--- src/rtl/multi_bus_arbiter_pkg.sv ---
// Shared definitions for the multi-master bus arbiter: state encoding,
// arbitration-mode constants and a minimum-1-bit clog2 helper.
package arb_pkg;

    // Arbiter state encoding
    localparam logic [0:0] ST_ARB  = 1'b0;
    localparam logic [0:0] ST_HOLD = 1'b1;

    // RR_MODE parameter values
    localparam int ARB_FIXED = 0;
    localparam int ARB_RR    = 1;

    // Bits needed to index v items; never returns less than 1
    function automatic int clog2_min1(input int v);
        return (v <= 2) ? 1 : $clog2(v);
    endfunction

endpackage

--- src/rtl/multi_bus_arbiter_rr_pick.sv ---
// Rotating priority encoder: returns the first requester found when
// searching from ptr upward with wrap. With rr_en low, the search
// starts at 0, which gives plain fixed priority.
module arb_rr_pick #(
    parameter int N    = 4,
    parameter int ID_W = 2
) (
    input  logic [N-1:0]    req,
    input  logic [ID_W-1:0] ptr,
    input  logic            rr_en,
    output logic [ID_W-1:0] win_id,
    output logic            any_req
);

    logic [ID_W-1:0] base;
    logic [ID_W-1:0] cand [N];

    assign base    = rr_en ? ptr : '0;
    assign any_req = |req;

    // Candidate index for each search offset, wrapped explicitly at N-1 so
    // unused codes are never produced when N is not a power of two.
    generate
        for (genvar gi = 0; gi < N; gi++) begin : g_cand
            logic [ID_W:0] sum;
            assign sum = {1'b0, base} + (ID_W+1)'(gi);
            assign cand[gi] = (sum >= (ID_W+1)'(N)) ? ID_W'(sum - (ID_W+1)'(N))
                                                     : ID_W'(sum);
        end
    endgenerate

    // Scan from the farthest offset back so the nearest requester wins
    always_comb begin
        win_id = '0;
        for (int i = N - 1; i >= 0; i--) begin
            if (req[cand[i]]) begin
                win_id = cand[i];
            end
        end
    end

endmodule

--- src/rtl/multi_bus_arbiter.sv ---
// N-master bus arbiter with fixed-priority or round-robin selection,
// locked-burst hold with optional timeout, and park-on-last-owner.
// Grants decode straight from the owner register.
module multi_bus_arbiter
    import arb_pkg::*;
#(
    parameter  int NUM_MASTERS = 4,
    parameter  int RR_MODE     = 1,
    parameter  int MAX_HOLD    = 16,
    parameter  int PARK_ID     = 0,
    localparam int ID_W        = clog2_min1(NUM_MASTERS)
) (
    input  logic                   clk,
    input  logic                   rst,
    input  logic [NUM_MASTERS-1:0] req,
    input  logic [NUM_MASTERS-1:0] lock,
    output logic [NUM_MASTERS-1:0] grant,
    output logic [ID_W-1:0]        grant_id,
    output logic                   busy,
    output logic                   hold_timeout
);

    localparam int            CNT_W    = clog2_min1(MAX_HOLD + 1);
    localparam logic [CNT_W-1:0] HOLD_LIM = CNT_W'(MAX_HOLD);

    logic [ID_W-1:0]  owner_q, owner_d;
    logic [ID_W-1:0]  rr_ptr_q, rr_ptr_d;
    logic [0:0]       st_q, st_d;
    logic [CNT_W-1:0] hold_cnt_q, hold_cnt_d;
    logic             hold_timeout_q, hold_timeout_d;

    logic [ID_W-1:0]  win_id;
    logic             any_req;

    // Index following x, wrapping at the last master
    function automatic logic [ID_W-1:0] next_id(input logic [ID_W-1:0] x);
        return (x == ID_W'(NUM_MASTERS - 1)) ? '0 : x + ID_W'(1);
    endfunction

    arb_rr_pick #(
        .N    (NUM_MASTERS),
        .ID_W (ID_W)
    ) u_pick (
        .req     (req),
        .ptr     (rr_ptr_q),
        .rr_en   (RR_MODE == ARB_RR),
        .win_id  (win_id),
        .any_req (any_req)
    );

    // Next-state: arbitrate in ARB, freeze owner and count in HOLD
    always_comb begin
        owner_d        = owner_q;
        rr_ptr_d       = rr_ptr_q;
        st_d           = st_q;
        hold_cnt_d     = hold_cnt_q;
        hold_timeout_d = 1'b0;
        if (st_q == ST_HOLD) begin
            if (!lock[owner_q] || !req[owner_q]) begin
                st_d       = ST_ARB;
                hold_cnt_d = '0;
            end else if ((MAX_HOLD != 0) && (hold_cnt_q == HOLD_LIM)) begin
                // Forced release: move the pointer past the owner so it
                // cannot recapture the bus straight away.
                st_d           = ST_ARB;
                hold_cnt_d     = '0;
                hold_timeout_d = 1'b1;
                rr_ptr_d       = next_id(owner_q);
            end else if (hold_cnt_q != '1) begin
                hold_cnt_d = hold_cnt_q + CNT_W'(1);
            end
        end else if (any_req) begin
            owner_d = win_id;
            if (RR_MODE == ARB_RR) begin
                rr_ptr_d = next_id(win_id);
            end
            if (lock[win_id]) begin
                st_d       = ST_HOLD;
                hold_cnt_d = CNT_W'(1);
            end
        end
    end

    // State registers with synchronous reset
    always_ff @(posedge clk) begin
        if (rst) begin
            owner_q        <= ID_W'(PARK_ID);
            rr_ptr_q       <= '0;
            st_q           <= ST_ARB;
            hold_cnt_q     <= '0;
            hold_timeout_q <= 1'b0;
        end else begin
            owner_q        <= owner_d;
            rr_ptr_q       <= rr_ptr_d;
            st_q           <= st_d;
            hold_cnt_q     <= hold_cnt_d;
            hold_timeout_q <= hold_timeout_d;
        end
    end

    generate
        for (genvar gi = 0; gi < NUM_MASTERS; gi++) begin : g_grant
            assign grant[gi] = (owner_q == ID_W'(gi));
        end
    endgenerate

    assign grant_id     = owner_q;
    assign busy         = req[owner_q];
    assign hold_timeout = hold_timeout_q;

endmodule

--- config.mk ---
export PLATFORM = asap7
export DESIGN_NAME = multi_bus_arbiter
export DESIGN_NICKNAME = d
export VERILOG_FILES = /design/src/rtl/multi_bus_arbiter_pkg.sv /design/src/rtl/multi_bus_arbiter_rr_pick.sv /design/src/rtl/multi_bus_arbiter.sv
export SDC_FILE = /design/constraint.sdc
export NUM_CORES = 1
export LEC_CHECK = 0
export BUFFER_PORTS_ARGS = -buffer_cell BUFx3_ASAP7_75t_R
export CORE_MARGIN = 2
export CORE_UTILIZATION = 50
export CORNER = WC
export CTS_CLUSTER_SIZE = 14
export DETAILED_ROUTE_END_ITERATION = 8
export GPL_TIMING_DRIVEN = 0
export PLACE_DENSITY_LB_ADDON = 0.08
export SYNTH_ARGS = -nofsm -noshare
export SYNTH_HDL_FRONTEND = slang
export SYNTH_SLANG_ARGS = --single-unit
--- constraint.sdc ---
# times in ps, capacitances in fF
create_clock -name clk -period 1330 [get_ports clk]
set_clock_uncertainty 10 [all_clocks]
set_input_delay 133 -clock clk [delete_from_list [all_inputs] [get_ports clk]]
set_output_delay 133 -clock clk [all_outputs]
set_load 0.5 [all_outputs]
==> report_table.html, run 1 <==
<table>
<tr><th>Metric</th><th>Value</th></tr>
<tr><th colspan="2">Setup path</th></tr>
<tr><td>Worst-path cell chain</td><td>BUFx6f, NAND2x1, OA211x2, OR5x1, BUFx6f, OR2x2, AO221x1, OA211x2, BUFx6f</td></tr>
<tr><td>R2r setup slk</td><td>between 700 and 800 ps</td></tr>
<tr><td>Depth of the worst register-to-register path</td><td>9</td></tr>
<tr><td>Library cell appearing most often on the critical path</td><td>BUFx6f</td></tr>
<tr><td>CP Max Fanout</td><td>10</td></tr>
<tr><td>Critical path launch point</td><td>grant_id[0]</td></tr>
<tr><td>Data arrival at the endpoint of the critical path</td><td>between 500 and 600 ps</td></tr>
<tr><td>Worst EP required</td><td>~1400 ps</td></tr>
<tr><td>Crit path capture type</td><td>register</td></tr>
<tr><td>Category of the most critical setup path</td><td>register to register</td></tr>
<tr><td>Critical R2R Launch</td><td>grant_id[0]</td></tr>
<tr><td>Slowest stage cell on the critical path</td><td>DFFHQNx1</td></tr>
<tr><td>Endpoint of the lowest-slack register-to-register path</td><td>rr_ptr_q[1]</td></tr>
<tr><td>Slowest cell delay on critical path</td><td>111 ps</td></tr>
<tr><td>Critical Path Source Type</td><td>register</td></tr>
<tr><th colspan="2">Clock network</th></tr>
<tr><td>Clock-pin slew of the registers on the worst-case setup and hold paths</td><td>31 ps</td></tr>
<tr><td>TritonCTS clock tree</td><td>done</td></tr>
<tr><td>Total number of H-tree levels</td><td>1</td></tr>
<tr><td>Clock tree root buffer cell</td><td>BUFx2</td></tr>
<tr><td>Hold buffer count at CTS</td><td>0</td></tr>
<tr><td>Skew-Pair Late Insertion Delay</td><td>59 ps</td></tr>
<tr><td>Number of buffers on the longest clock path</td><td>2</td></tr>
<tr><td>TritonCTS Buffers</td><td>3</td></tr>
<tr><td>Sink Count</td><td>11</td></tr>
<tr><td># Post-CTS Setup Buffers</td><td>0</td></tr>
<tr><td># resized after CTS</td><td>0</td></tr>
<tr><th colspan="2">Yosys</th></tr>
<tr><td>Post-Synthesis Cell Area</td><td>13.5 µm²</td></tr>
<tr><td>Sequential cell area fraction in the yosys report</td><td>a little under a quarter</td></tr>
<tr><td>Number of unique standard cell types used by synthesis</td><td>30</td></tr>
<tr><td>Most frequently used flop master after synthesis</td><td>DFFHQNx1</td></tr>
<tr><td>FFs w/ async S/R, synth</td><td>0%</td></tr>
<tr><td>Top post-synthesis cells by count</td><td>INVx1, NAND2x1, DFFHQNx1</td></tr>
<tr><td>Nets in the synthesized netlist</td><td>~130</td></tr>
<tr><td>Number of storage elements in the synthesis netlist</td><td>11</td></tr>
<tr><td>Syn avg cell area</td><td>between 0.1 and 0.15 µm²</td></tr>
<tr><td>Top cells by area, synth</td><td>DFFHQNx1, NAND2x1, OA211x2, INVx1, AO21x1</td></tr>
<tr><td>Yosys top cell by area</td><td>DFFHQNx1</td></tr>
<tr><td>Library cell with the highest instance count after synthesis</td><td>INVx1</td></tr>
<tr><td>Share of the synthesized area in the top cell type</td><td>approximately a quarter</td></tr>
<tr><td>Post-Synthesis Cells</td><td>115</td></tr>
<tr><td>Count of synthesis-stage warnings from yosys</td><td>1</td></tr>
<tr><th colspan="2">Route</th></tr>
<tr><td>Total DRC errors in the routed layout</td><td>0</td></tr>
<tr><td>Wirelength, routed</td><td>about 260 µm</td></tr>
<tr><td>First-pass DRT Iterations</td><td>2</td></tr>
<tr><td>Number of nets with antenna violations after routing</td><td>0</td></tr>
<tr><td>Detail-routed net length per standard cell</td><td>~1.5 µm</td></tr>
<tr><td>Count of vias placed by the detailed router</td><td>1049</td></tr>
<tr><td>Starting DRT DRC Count</td><td>28</td></tr>
<tr><td>Post-detailed-route via-to-cell ratio</td><td>6.13</td></tr>
<tr><th colspan="2">STA</th></tr>
<tr><td>Hold violation total from the final report</td><td>0</td></tr>
<tr><td>Setup repair after global routing missed its margin</td><td>false</td></tr>
<tr><td>Worst hold slack after final layout</td><td>about 91 ps</td></tr>
<tr><td>Measured slew at the worst slew-check pin</td><td>approximately 95 ps</td></tr>
<tr><td>Setup TNS</td><td>0 ps</td></tr>
<tr><td>Maximum clock frequency</td><td>approximately 1900 MHz</td></tr>
<tr><td>Max Transition Viols Final</td><td>0</td></tr>
<tr><td>Worst slew margin relative to its limit</td><td>~70%</td></tr>
<tr><td>Final clock period utilization by the worst path</td><td>around two fifths</td></tr>
<tr><td>Total of endpoints with negative setup slack in the final report</td><td>0</td></tr>
<tr><td>Min Tclk post-route</td><td>533 ps</td></tr>
<tr><th colspan="2">Cells and area</th></tr>
<tr><td>Signed area change from the synthesized netlist to the final layout</td><td>20.3%</td></tr>
<tr><td>Area occupied by registers</td><td>around 3.2 µm²</td></tr>
<tr><td>Number of filler cells placed in the layout</td><td>152</td></tr>
<tr><td>Footprint of the multi-input gates</td><td>8.53 µm²</td></tr>
<tr><td>Post-layout instance area</td><td>16.2 µm²</td></tr>
<tr><td>Number of nets in the layout</td><td>~150</td></tr>
<tr><td>Share of layout cells above drive strength 1</td><td>about two fifths</td></tr>
<tr><td>Antenna diodes</td><td>0</td></tr>
<tr><th colspan="2">Power and ir drop</th></tr>
<tr><td>Areal power density over the cells</td><td>2820 nW/µm²</td></tr>
<tr><td>Max IR drop VDD</td><td>0.00140 V</td></tr>
<tr><td>Static leakage</td><td>between 0.15 and 0.2 µW</td></tr>
<tr><th colspan="2">Run status</th></tr>
<tr><td>Result of the run</td><td>finished, final reports clean</td></tr>
<tr><th colspan="2">Global routing</th></tr>
<tr><td>Wire length of the first global-routing pass</td><td>between 400 and 500 µm</td></tr>
<tr><td>Aggregate global routing overflow</td><td>0</td></tr>
<tr><td>Maximum number of pins on one net before global-route repair</td><td>11</td></tr>
<tr><td>Combined global-route utilization of all metal layers</td><td>under 10%</td></tr>
<tr><td>Vias in the first global route</td><td>~950</td></tr>
<tr><th colspan="2">Worst hold path</th></tr>
<tr><td>Class of the tightest hold or removal check</td><td>register to register</td></tr>
<tr><td>Hold endpoint</td><td>hold_cnt_q[3]</td></tr>
<tr><td>Worst min-delay path startpoint</td><td>hold_cnt_q[3]</td></tr>
<tr><td>Worst hold path stage count</td><td>1</td></tr>
<tr><th colspan="2">Placement</th></tr>
<tr><td>Gp weighted congestion</td><td>between 0.5 and 0.6</td></tr>
<tr><td>Cell area after placement</td><td>16.0 µm²</td></tr>
<tr><td>Input/output buffers</td><td>16</td></tr>
<tr><td>HPWL after detailed placement</td><td>between 200 and 250 µm</td></tr>
<tr><th colspan="2">Die</th></tr>
<tr><td>Total I/O pin count</td><td>18</td></tr>
<tr><td>Core region area</td><td>24.9 µm²</td></tr>
<tr><td>Initial core utilization</td><td>between 50% and 60%</td></tr>
<tr><td>Height of the chip</td><td>between 9 and 10 µm</td></tr>
<tr><td>Full die area</td><td>between 80 and 90 µm²</td></tr>
<tr><td>Count of standard-cell rows</td><td>18</td></tr>
<tr><td>Overall die width</td><td>just over 9 µm</td></tr>
<tr><th colspan="2">Flow run</th></tr>
<tr><td>MaxCap Viol Count</td><td>0</td></tr>
</table>
[cells by family after synthesis]
group,after synthesis,synth area share [%]
and+or+nand+nor,38,25.8
AOI/OAI and AO/OA,38,36.2
xor gates and xnor gates,1,1.19
buffers and inverters,27,13.1
DFF,11,23.8
[per-layer routing]
| metal | global-route usage, % | wire [µm] |
|---|---|---|
| M2 | 8.76 | 109 |
| M3 | 6.61 | 118 |
| M4 | 1.69 | 21 |
| M5 | 1.19 | 9 |
| M6 | 0 | 0 |
| M7 | 0 | 0 |
[registers in the layout, indices dropped and copies added, names as in the netlist]
name          cells
grant_id          2
hold_cnt_q        5
hold_timeout      1
rr_ptr_q          2
st_q              1
[worst max path at each step]
stage          slack (ps)     endpoint  cells after the start
5_1_grt               787  rr_ptr_q[1]                      9
6_report              797  rr_ptr_q[1]                      9
3_5_place_dp          784  rr_ptr_q[1]                      9
2_1_floorplan         831  rr_ptr_q[1]                      9
4_1_cts               797  rr_ptr_q[1]                      9
3_3_place_gp          787  rr_ptr_q[1]                      9
[final cells by class]
cell class	count	share of cell area, %
multi-input combinational	77	52.5
sequential	11	19.7
timing repair buffer	16	8.62
tap	36	6.46
buffer	9	5.92
inverter	18	4.94
clock buffer	4	1.80
[through the flow]
stage | cells | setup slack (ps) | utilization [%] | power, µW
finish | 171 | 797 | 65.1 | 45.8
global placement | 167 | 787 | 64.0 | 41.1
global route | 171 | 787 | 65.1 | 47.7
floorplan | 115 | 831 | - | 35.7
detailed placement | 167 | 784 | 64.0 | 41.4
CTS | 171 | 797 | 65.1 | 46.1
[power by group]
part	internal [µW]	total, µW	switching [µW]
registers	10.9	12.4	1.48
logic	15.3	28.6	13.2
clock network	2.37	4.82	2.45
total	28.5	45.8	17.1
[layout by cell type, fill, tap and decap left out]
| cell | instances |
|---|---|
| OR5x1 | 1 |
| XNOR2x2 | 1 |
| AND3x1 | 2 |
| AOI22x1 | 2 |
| BUFx6f | 4 |
| AO21x1 | 8 |
| INVx1 | 17 |
| OA211x2 | 9 |
| AND4x1 | 1 |
| OAI21x1 | 1 |
| AO221x1 | 2 |
| DFFHQNx1 | 11 |
| OR4x1 | 3 |
| AO22x1 | 1 |
| INVx2 | 1 |
| NAND2x1 | 14 |
| NOR2x1 | 5 |
| NAND3x1 | 1 |
| AOI221x1 | 3 |
| OR2x2 | 4 |
| BUFx2 | 8 |
| AOI21x1 | 2 |
| AND2x2 | 5 |
| OA22x2 | 1 |
| AOI211x1 | 3 |
| AO31x2 | 1 |
| OAI22x1 | 1 |
| OA21x2 | 4 |
| OR3x1 | 2 |
| BUFx3 | 17 |
[worst max-delay path, delay by kind of cell, from the launching register on]
family | cells | cell delay [ps]
AOI/OAI and AO/OA | 3 | 161
DFF | 1 | 111
and+or+nand+nor | 3 | 137
buffers and inverters | 3 | 112
Power figures use the tool's default switching activity.
==> run 2: changes to the inputs <==
==> constraint.sdc (replaced) <==
# times in ps, capacitances in fF
create_clock -name clk -period 430 [get_ports clk]
set_clock_uncertainty 10 [all_clocks]
set_input_delay 43 -clock clk [delete_from_list [all_inputs] [get_ports clk]]
set_output_delay 43 -clock clk [all_outputs]
set_load 0.5 [all_outputs]
==> report_table.html, run 2 (synthesis gave the netlist of run 1 again) <==
<table>
<tr><th>Metric</th><th>Value</th></tr>
<tr><th colspan="2">Placement</th></tr>
<tr><td>Input/output buffers</td><td>16 (unchanged)</td></tr>
<tr><td>Post-placement worst setup slack</td><td>-86.9 ps (-871 ps)</td></tr>
<tr><td>HPWL after detailed placement</td><td>210 µm (-1.7%)</td></tr>
<tr><td>Gp weighted congestion</td><td>0.497 (-1.0%)</td></tr>
<tr><th colspan="2">Route</th></tr>
<tr><td>Starting DRT DRC Count</td><td>36 (+29%)</td></tr>
<tr><td>Wl on M2</td><td>110 µm (+0.92%)</td></tr>
<tr><td>Detail-routed net length per standard cell</td><td>1.53 µm (+1.2%)</td></tr>
<tr><td>Wirelength, routed</td><td>279 µm (+7.7%)</td></tr>
<tr><td>First-pass DRT Iterations</td><td>4 (+2)</td></tr>
<tr><td>Post-detailed-route via-to-cell ratio</td><td>6.18 (+0.67%)</td></tr>
<tr><td>M3 wire len</td><td>134 µm (+14%)</td></tr>
<tr><td>Number of nets with antenna violations after routing</td><td>0 (unchanged)</td></tr>
<tr><td>Total DRC errors in the routed layout</td><td>0 (unchanged)</td></tr>
<tr><td>M4 Routed Length</td><td>21 µm (unchanged)</td></tr>
<tr><td>Count of vias placed by the detailed router</td><td>1124 (+7.1%)</td></tr>
<tr><th colspan="2">Setup path</th></tr>
<tr><td>Worst EP required</td><td>461 ps (-920 ps)</td></tr>
<tr><td>CP Max Fanout</td><td>4 (-6)</td></tr>
<tr><td>Category of the most critical setup path</td><td>register to register</td></tr>
<tr><td>Crit path capture type</td><td>register</td></tr>
<tr><td>Critical Path Source Type</td><td>register</td></tr>
<tr><td>Data arrival at the endpoint of the critical path</td><td>510 ps (-74 ps)</td></tr>
<tr><th colspan="2">STA</th></tr>
<tr><td>Worst slew margin relative to its limit</td><td>73.6% (+3.3 points)</td></tr>
<tr><td>Hold violation total from the final report</td><td>0 (unchanged)</td></tr>
<tr><td>Maximum clock frequency</td><td>2090 MHz (+11%)</td></tr>
<tr><td>Setup repair after global routing missed its margin</td><td>true</td></tr>
<tr><td>Setup TNS</td><td>-280 ps (-280 ps)</td></tr>
<tr><td>Max Transition Viols Final</td><td>0 (unchanged)</td></tr>
<tr><td>Final clock period utilization by the worst path</td><td>111% (+71 points)</td></tr>
<tr><td>Post-layout worst setup margin</td><td>-48.9 ps (-846 ps)</td></tr>
<tr><td>Measured slew at the worst slew-check pin</td><td>84.6 ps (-10.6 ps)</td></tr>
<tr><td>Min Tclk post-route</td><td>479 ps (-53.8 ps)</td></tr>
<tr><td>Total of endpoints with negative setup slack in the final report</td><td>8 (+8)</td></tr>
<tr><th colspan="2">Worst hold path</th></tr>
<tr><td>Class of the tightest hold or removal check</td><td>input port to register</td></tr>
<tr><th colspan="2">Power and ir drop</th></tr>
<tr><td>Max IR drop VDD</td><td>0.00437 V (+210%)</td></tr>
<tr><td>Areal power density over the cells</td><td>8700 nW/µm² (+210%)</td></tr>
<tr><td>Static leakage</td><td>0.217 µW (+15%)</td></tr>
<tr><th colspan="2">Die</th></tr>
<tr><td>Total I/O pin count</td><td>18 (unchanged)</td></tr>
<tr><td>Count of standard-cell rows</td><td>18 (unchanged)</td></tr>
<tr><td>Full die area</td><td>84.6 µm² (unchanged)</td></tr>
<tr><td>Overall die width</td><td>9.20 µm (unchanged)</td></tr>
<tr><td>Initial core utilization</td><td>54.2% (unchanged)</td></tr>
<tr><td>Core region area</td><td>24.9 µm² (unchanged)</td></tr>
<tr><td>Height of the chip</td><td>9.20 µm (unchanged)</td></tr>
<tr><th colspan="2">Cells and area</th></tr>
<tr><td>Number of filler cells placed in the layout</td><td>150 (-1.3%)</td></tr>
<tr><td>Highest-count cells in the layout ignoring fill and taps</td><td>BUFx3, INVx1, BUFx2, NAND2x1, DFFHQNx1</td></tr>
<tr><td>Signed area change from the synthesized netlist to the final layout</td><td>30.7%</td></tr>
<tr><td>Number of nets in the layout</td><td>157 (+7.5%)</td></tr>
<tr><td>Antenna diodes</td><td>0 (unchanged)</td></tr>
<tr><td>Most frequent standard cell in the layout excluding fill and tap cells</td><td>BUFx3</td></tr>
<tr><td>Share of layout cells above drive strength 1</td><td>48.6% (+7.9 points)</td></tr>
<tr><td>Flip-flop count of the largest register after layout</td><td>5 (unchanged)</td></tr>
<tr><td>Largest register by flop count</td><td>hold_cnt_q</td></tr>
<tr><th colspan="2">Clock network</th></tr>
<tr><td>Total number of H-tree levels</td><td>1 (unchanged)</td></tr>
<tr><td>Number of buffers on the longest clock path</td><td>2 (unchanged)</td></tr>
<tr><td>TritonCTS Buffers</td><td>3 (unchanged)</td></tr>
<tr><td>Sink Count</td><td>11 (unchanged)</td></tr>
<tr><td>Clock-pin slew of the registers on the worst-case setup and hold paths</td><td>31 ps (about the same)</td></tr>
<tr><td>Skew-Pair Late Insertion Delay</td><td>59 ps (about the same)</td></tr>
<tr><td>TritonCTS clock tree</td><td>done</td></tr>
<tr><td>Clock tree root buffer cell</td><td>BUFx2</td></tr>
<tr><th colspan="2">Flow run</th></tr>
<tr><td>MaxCap Viol Count</td><td>0 (unchanged)</td></tr>
<tr><th colspan="2">Global routing</th></tr>
<tr><td>Maximum number of pins on one net before global-route repair</td><td>11 (unchanged)</td></tr>
<tr><td>Combined global-route utilization of all metal layers</td><td>3.94% (+0.20 points)</td></tr>
<tr><td>Aggregate global routing overflow</td><td>0 (unchanged)</td></tr>
<tr><td>Vias in the first global route</td><td>1002 (+5.3%)</td></tr>
<tr><td>Wire length of the first global-routing pass</td><td>441 µm (+3.8%)</td></tr>
<tr><th colspan="2">Run status</th></tr>
<tr><td>Result of the run</td><td>finished, violations left</td></tr>
<tr><td>Violations in the final reports</td><td>setup timing</td></tr>
</table>
## run 2: cell count changes in the layout (fill, tap and decap cells not counted), moves of 2 or more
cell    previous run  this run
BUFx6f             4         7
BUFx2              8        14
INVx1             17        15
INVx2              1         3
## run 2: path summary, 6_finish.rpt
path / startpoint / endpoint / slack [ps] / cells after the start
worst max-delay path: grant_id[0] / rr_ptr_q[0] / -49 / 9
worst min-delay path: rst / st_q / 8 / 2
worst max register to register: grant_id[0] / rr_ptr_q[0] / -49 / 9
worst min register to register: hold_cnt_q[2] / hold_cnt_q[2] / 93 / 1
## run 2: where the power goes
group	switching [µW]	internal (µW)	total [µW]
Combinational	45.5	55.1	101
Sequential	4.09	33.7	37.8
Clock	7.53	7.31	14.8
Total	57.1	96.1	153
## run 2: metrics by stage
| step | util, % | total power, µW | std cells | hold slack (ps) | area [µm²] |
|---|---|---|---|---|---|
| floorplan | - | 110 | 115 | 68.2 | 13.5 |
| global placement | 64.0 | 127 | 167 | 74.9 | 16.0 |
| detailed placement | 64.0 | 127 | 167 | 75.2 | 16.0 |
| CTS | 68.8 | 149 | 178 | 7.67 | 17.2 |
| global route | 70.8 | 160 | 182 | 9.84 | 17.6 |
| finish | 70.8 | 153 | 182 | 8.11 | 17.6 |
## run 2: critical path, stage by stage (launching register included)
cell	delay, ps
DFFHQNx1	96
BUFx6f	37
NAND2x1	11
OA211x2	54
OR5x1	81
BUFx6f	36
OR2x6	42
NAND2x2	19
OA211x2	43
OA21x2	31
## run 2: routing by layer
layer  vias up  track usage (%)  share of wire, %
M7           -                0                 0
M6           0                0                 0
M5           0             1.38               4.3
M4          15             2.11               7.5
M3          54             7.29                48
M2         595             8.48                39
M1         460                -                 -
## run 2: layout make-up
class | instances | area [µm²] | area share (%)
Inverter | 18 | 0.831 | 4.71
Clock buffer | 4 | 0.292 | 1.65
Buffer | 8 | 0.816 | 4.63
Tap cell | 36 | 1.05 | 5.95
Timing Repair Buffer | 28 | 2.62 | 14.9
Sequential cell | 11 | 3.21 | 18.2
Multi-Input combinational cell | 77 | 8.82 | 50.0
## run 2: what timing repair did
item / 4_1_cts / 5_1_grt
setup endpoints to repair: 7 / 9
hold buffers: 0 / 0
setup buffers: 8 / 4
pin swaps: 7 / 6
resized for setup: 6 / 8
==> run 3: changes to the inputs <==
--- a/config.mk
+++ b/config.mk
@@ -6,7 +6,8 @@
 export NUM_CORES = 1
 export LEC_CHECK = 0
 export BUFFER_PORTS_ARGS = -buffer_cell BUFx3_ASAP7_75t_R
-export CORE_MARGIN = 2
+export CORE_ASPECT_RATIO = 1.4
+export CORE_MARGIN = 1
 export CORE_UTILIZATION = 50
 export CORNER = WC
 export CTS_CLUSTER_SIZE = 14
==> report_table.html, run 3 (synthesis gave the netlist of run 1 again) <==
<table>
<tr><th>Metric</th><th>Value</th></tr>
<tr><th colspan="2">Run status</th></tr>
<tr><td>Result of the run</td><td>finished, violations left</td></tr>
<tr><td>Violations in the final reports</td><td>setup timing</td></tr>
<tr><th colspan="2">Global routing</th></tr>
<tr><td>Aggregate global routing overflow</td><td>0 (unchanged)</td></tr>
<tr><td>Combined global-route utilization of all metal layers</td><td>6.70% (+2.8 points)</td></tr>
<tr><td>Maximum number of pins on one net before global-route repair</td><td>11 (unchanged)</td></tr>
<tr><td>Wire length of the first global-routing pass</td><td>445 µm (+0.91%)</td></tr>
<tr><td>Vias in the first global route</td><td>1117 (+11%)</td></tr>
<tr><th colspan="2">Die</th></tr>
<tr><td>Total I/O pin count</td><td>18 (unchanged)</td></tr>
<tr><td>Height of the chip</td><td>8.15 µm (-11%)</td></tr>
<tr><td>Count of standard-cell rows</td><td>22 (+4)</td></tr>
<tr><td>Initial core utilization</td><td>52.6% (-1.5 points)</td></tr>
<tr><td>Overall die width</td><td>6.39 µm (-31%)</td></tr>
<tr><td>Core region area</td><td>25.7 µm² (+2.9%)</td></tr>
<tr><td>Full die area</td><td>52.1 µm² (-38%)</td></tr>
<tr><th colspan="2">Cells and area</th></tr>
<tr><td>Post-layout instance area</td><td>17.4 µm² (-1.2%)</td></tr>
<tr><td>Number of filler cells placed in the layout</td><td>160 (+6.7%)</td></tr>
<tr><td>Highest-count cells in the layout ignoring fill and taps</td><td>BUFx3, INVx1, BUFx2, NAND2x1, DFFHQNx1</td></tr>
<tr><td>Antenna diodes</td><td>0 (unchanged)</td></tr>
<tr><td>Number of nets in the layout</td><td>155 (-1.3%)</td></tr>
<tr><td>Flip-flop count of the largest register after layout</td><td>5 (unchanged)</td></tr>
<tr><td>Largest register by flop count</td><td>hold_cnt_q</td></tr>
<tr><td>Signed area change from the synthesized netlist to the final layout</td><td>29.1%</td></tr>
<tr><td>Fin util</td><td>67.9% (-2.9 points)</td></tr>
<tr><td>Most frequent standard cell in the layout excluding fill and tap cells</td><td>BUFx3</td></tr>
<tr><td>Share of layout cells above drive strength 1</td><td>47.2% (-1.4 points)</td></tr>
<tr><th colspan="2">Route</th></tr>
<tr><td>Starting DRT DRC Count</td><td>4 (-89%)</td></tr>
<tr><td>First-pass DRT Iterations</td><td>2 (-2)</td></tr>
<tr><td>Count of vias placed by the detailed router</td><td>1091 (-2.9%)</td></tr>
<tr><td>Post-detailed-route via-to-cell ratio</td><td>5.80 (-6.0%)</td></tr>
<tr><td>Number of nets with antenna violations after routing</td><td>0 (unchanged)</td></tr>
<tr><td>Detail-routed net length per standard cell</td><td>1.38 µm (-9.8%)</td></tr>
<tr><td>Total DRC errors in the routed layout</td><td>0 (unchanged)</td></tr>
<tr><td>Wirelength, routed</td><td>260 µm (-6.8%)</td></tr>
<tr><th colspan="2">Worst hold path</th></tr>
<tr><td>Worst min-delay path startpoint</td><td>rst</td></tr>
<tr><td>Hold endpoint</td><td>st_q</td></tr>
<tr><td>Worst hold path stage count</td><td>2 (unchanged)</td></tr>
<tr><td>Class of the tightest hold or removal check</td><td>input port to register</td></tr>
<tr><th colspan="2">STA</th></tr>
<tr><td>Setup TNS</td><td>-299 ps (-19.1 ps)</td></tr>
<tr><td>Worst slew margin relative to its limit</td><td>71.2% (-2.3 points)</td></tr>
<tr><td>Measured slew at the worst slew-check pin</td><td>92.0 ps (+7.43 ps)</td></tr>
<tr><td>Maximum clock frequency</td><td>2090 MHz (about the same)</td></tr>
<tr><td>Min Tclk post-route</td><td>479 ps (-0.0704 ps)</td></tr>
<tr><td>Max Transition Viols Final</td><td>0 (unchanged)</td></tr>
<tr><td>Total of endpoints with negative setup slack in the final report</td><td>8 (unchanged)</td></tr>
<tr><td>Post-layout worst setup margin</td><td>-48.8 ps (+0.0704 ps)</td></tr>
<tr><td>Hold violation total from the final report</td><td>0 (unchanged)</td></tr>
<tr><td>Setup repair after global routing missed its margin</td><td>true</td></tr>
<tr><td>Final clock period utilization by the worst path</td><td>111% (about the same)</td></tr>
<tr><th colspan="2">Power and ir drop</th></tr>
<tr><td>Static leakage</td><td>0.208 µW (-4.3%)</td></tr>
<tr><td>Max IR drop VDD</td><td>0.00419 V (-4.2%)</td></tr>
<tr><td>Areal power density over the cells</td><td>8460 nW/µm² (-2.7%)</td></tr>
<tr><th colspan="2">Clock network</th></tr>
<tr><td>Hold buffer count at CTS</td><td>0 (unchanged)</td></tr>
<tr><td>Skew-Pair Late Insertion Delay</td><td>59 ps (about the same)</td></tr>
<tr><td>Sink Count</td><td>11 (unchanged)</td></tr>
<tr><td>TritonCTS Buffers</td><td>3 (unchanged)</td></tr>
<tr><td>Number of buffers on the longest clock path</td><td>2 (unchanged)</td></tr>
<tr><td>Clock-pin slew of the registers on the worst-case setup and hold paths</td><td>31 ps (about the same)</td></tr>
<tr><td>Total number of H-tree levels</td><td>1 (unchanged)</td></tr>
<tr><td>TritonCTS clock tree</td><td>done</td></tr>
<tr><td>Clock tree root buffer cell</td><td>BUFx2</td></tr>
<tr><th colspan="2">Placement</th></tr>
<tr><td>Gp weighted congestion</td><td>0.504 (+1.5%)</td></tr>
<tr><td>Cell area after placement</td><td>16.2 µm² (+1.5%)</td></tr>
<tr><td>Input/output buffers</td><td>16 (unchanged)</td></tr>
<tr><td>HPWL after detailed placement</td><td>205 µm (-2.4%)</td></tr>
<tr><td>Post-placement worst setup slack</td><td>-92.0 ps (-5.07 ps)</td></tr>
<tr><th colspan="2">Setup path</th></tr>
<tr><td>Data arrival at the endpoint of the critical path</td><td>505 ps (-4 ps)</td></tr>
<tr><td>CP Max Fanout</td><td>3 (-1)</td></tr>
<tr><td>Critical R2R Launch</td><td>grant_id[0]</td></tr>
<tr><td>Slowest cell delay on critical path</td><td>98 ps (+2 ps)</td></tr>
<tr><td>Slowest stage cell on the critical path</td><td>DFFHQNx1</td></tr>
<tr><td>Endpoint of the lowest-slack register-to-register path</td><td>hold_cnt_q[2]</td></tr>
<tr><td>R2r setup slk</td><td>-49 ps (about the same)</td></tr>
<tr><td>Worst Path Buf+Inv</td><td>3 (+1)</td></tr>
<tr><td>Category of the most critical setup path</td><td>register to register</td></tr>
<tr><td>Depth of the worst register-to-register path</td><td>9 (unchanged)</td></tr>
<tr><td>Crit path capture type</td><td>register</td></tr>
<tr><td>Worst EP required</td><td>457 ps (-4 ps)</td></tr>
<tr><td>Library cell appearing most often on the critical path</td><td>BUFx6f</td></tr>
<tr><td>Cell type group with the largest total delay on the critical path</td><td>simple AND/OR/NAND/NOR gates</td></tr>
<tr><td>Critical Path Source Type</td><td>register</td></tr>
<tr><td>Worst-path cell chain</td><td>BUFx6f, NAND2x1, OA211x2, OR5x1, BUFx6f, INVx4, NAND2x2, OR4x1, AOI221x1</td></tr>
<tr><th colspan="2">Flow run</th></tr>
<tr><td>MaxCap Viol Count</td><td>0 (unchanged)</td></tr>
</table>
-- run 3: layout make-up --
cell class,instances,area [µm²],share of cell area [%]
buffer,6,0.598,3.43
clock buffer,4,0.292,1.67
inverter,18,0.860,4.94
multi-input combinational,77,8.73,50.1
sequential,11,3.21,18.4
tap,44,1.28,7.36
timing repair buffer,28,2.45,14.1
-- run 3: worst max-delay path by stage --
stage | start | to | slack (ps) | cells after the start
final | grant_id[0] | hold_cnt_q[2] | -49 | 9
after global routing | grant_id[0] | hold_cnt_q[2] | -57 | 9
after CTS | grant_id[0] | hold_cnt_q[2] | -49 | 10
after detailed placement | grant_id[0] | rr_ptr_q[1] | -92 | 9
after global placement | grant_id[0] | rr_ptr_q[1] | -90 | 9
after floorplan | grant_id[0] | rr_ptr_q[1] | -62 | 9
-- run 3: repair_timing --
| item | 4_1_cts | 5_1_grt |
|---|---|---|
| pin swaps | 9 | 4 |
| setup buffers | 11 | 1 |
| gates resized for setup | 10 | 1 |
| setup endpoints to repair | 5 | 9 |
| hold endpoints to repair | 0 | 0 |
-- run 3: stage by stage --
| stage | power (µW) | hold WS (ps) | std cells |
|---|---|---|---|
| floorplan | 110 | 68.2 | 115 |
| global placement | 127 | 76.8 | 175 |
| detailed placement | 127 | 76.6 | 175 |
| CTS | 148 | 8.35 | 188 |
| global route | 152 | 9.16 | 188 |
| finish | 147 | 7.91 | 188 |
-- run 3: layer usage --
layer  routed length (µm)  up-vias  track usage (%)
M2                     83      585             10.5
M3                    153       38             16.4
M4                     12       11             1.51
M7                      0        -                0
M1                      -      457                -
M6                      0        0                0
M5                     11        0             3.55
-- run 3: power breakdown --
group          total, µW  internal [µW]  switching, µW  leakage, µW
combinational       94.1           50.8           43.1        0.174
sequential          38.3           33.7           4.53       0.0296
clock               15.1           7.32           7.76      0.00377
total                147           91.8           55.4        0.208
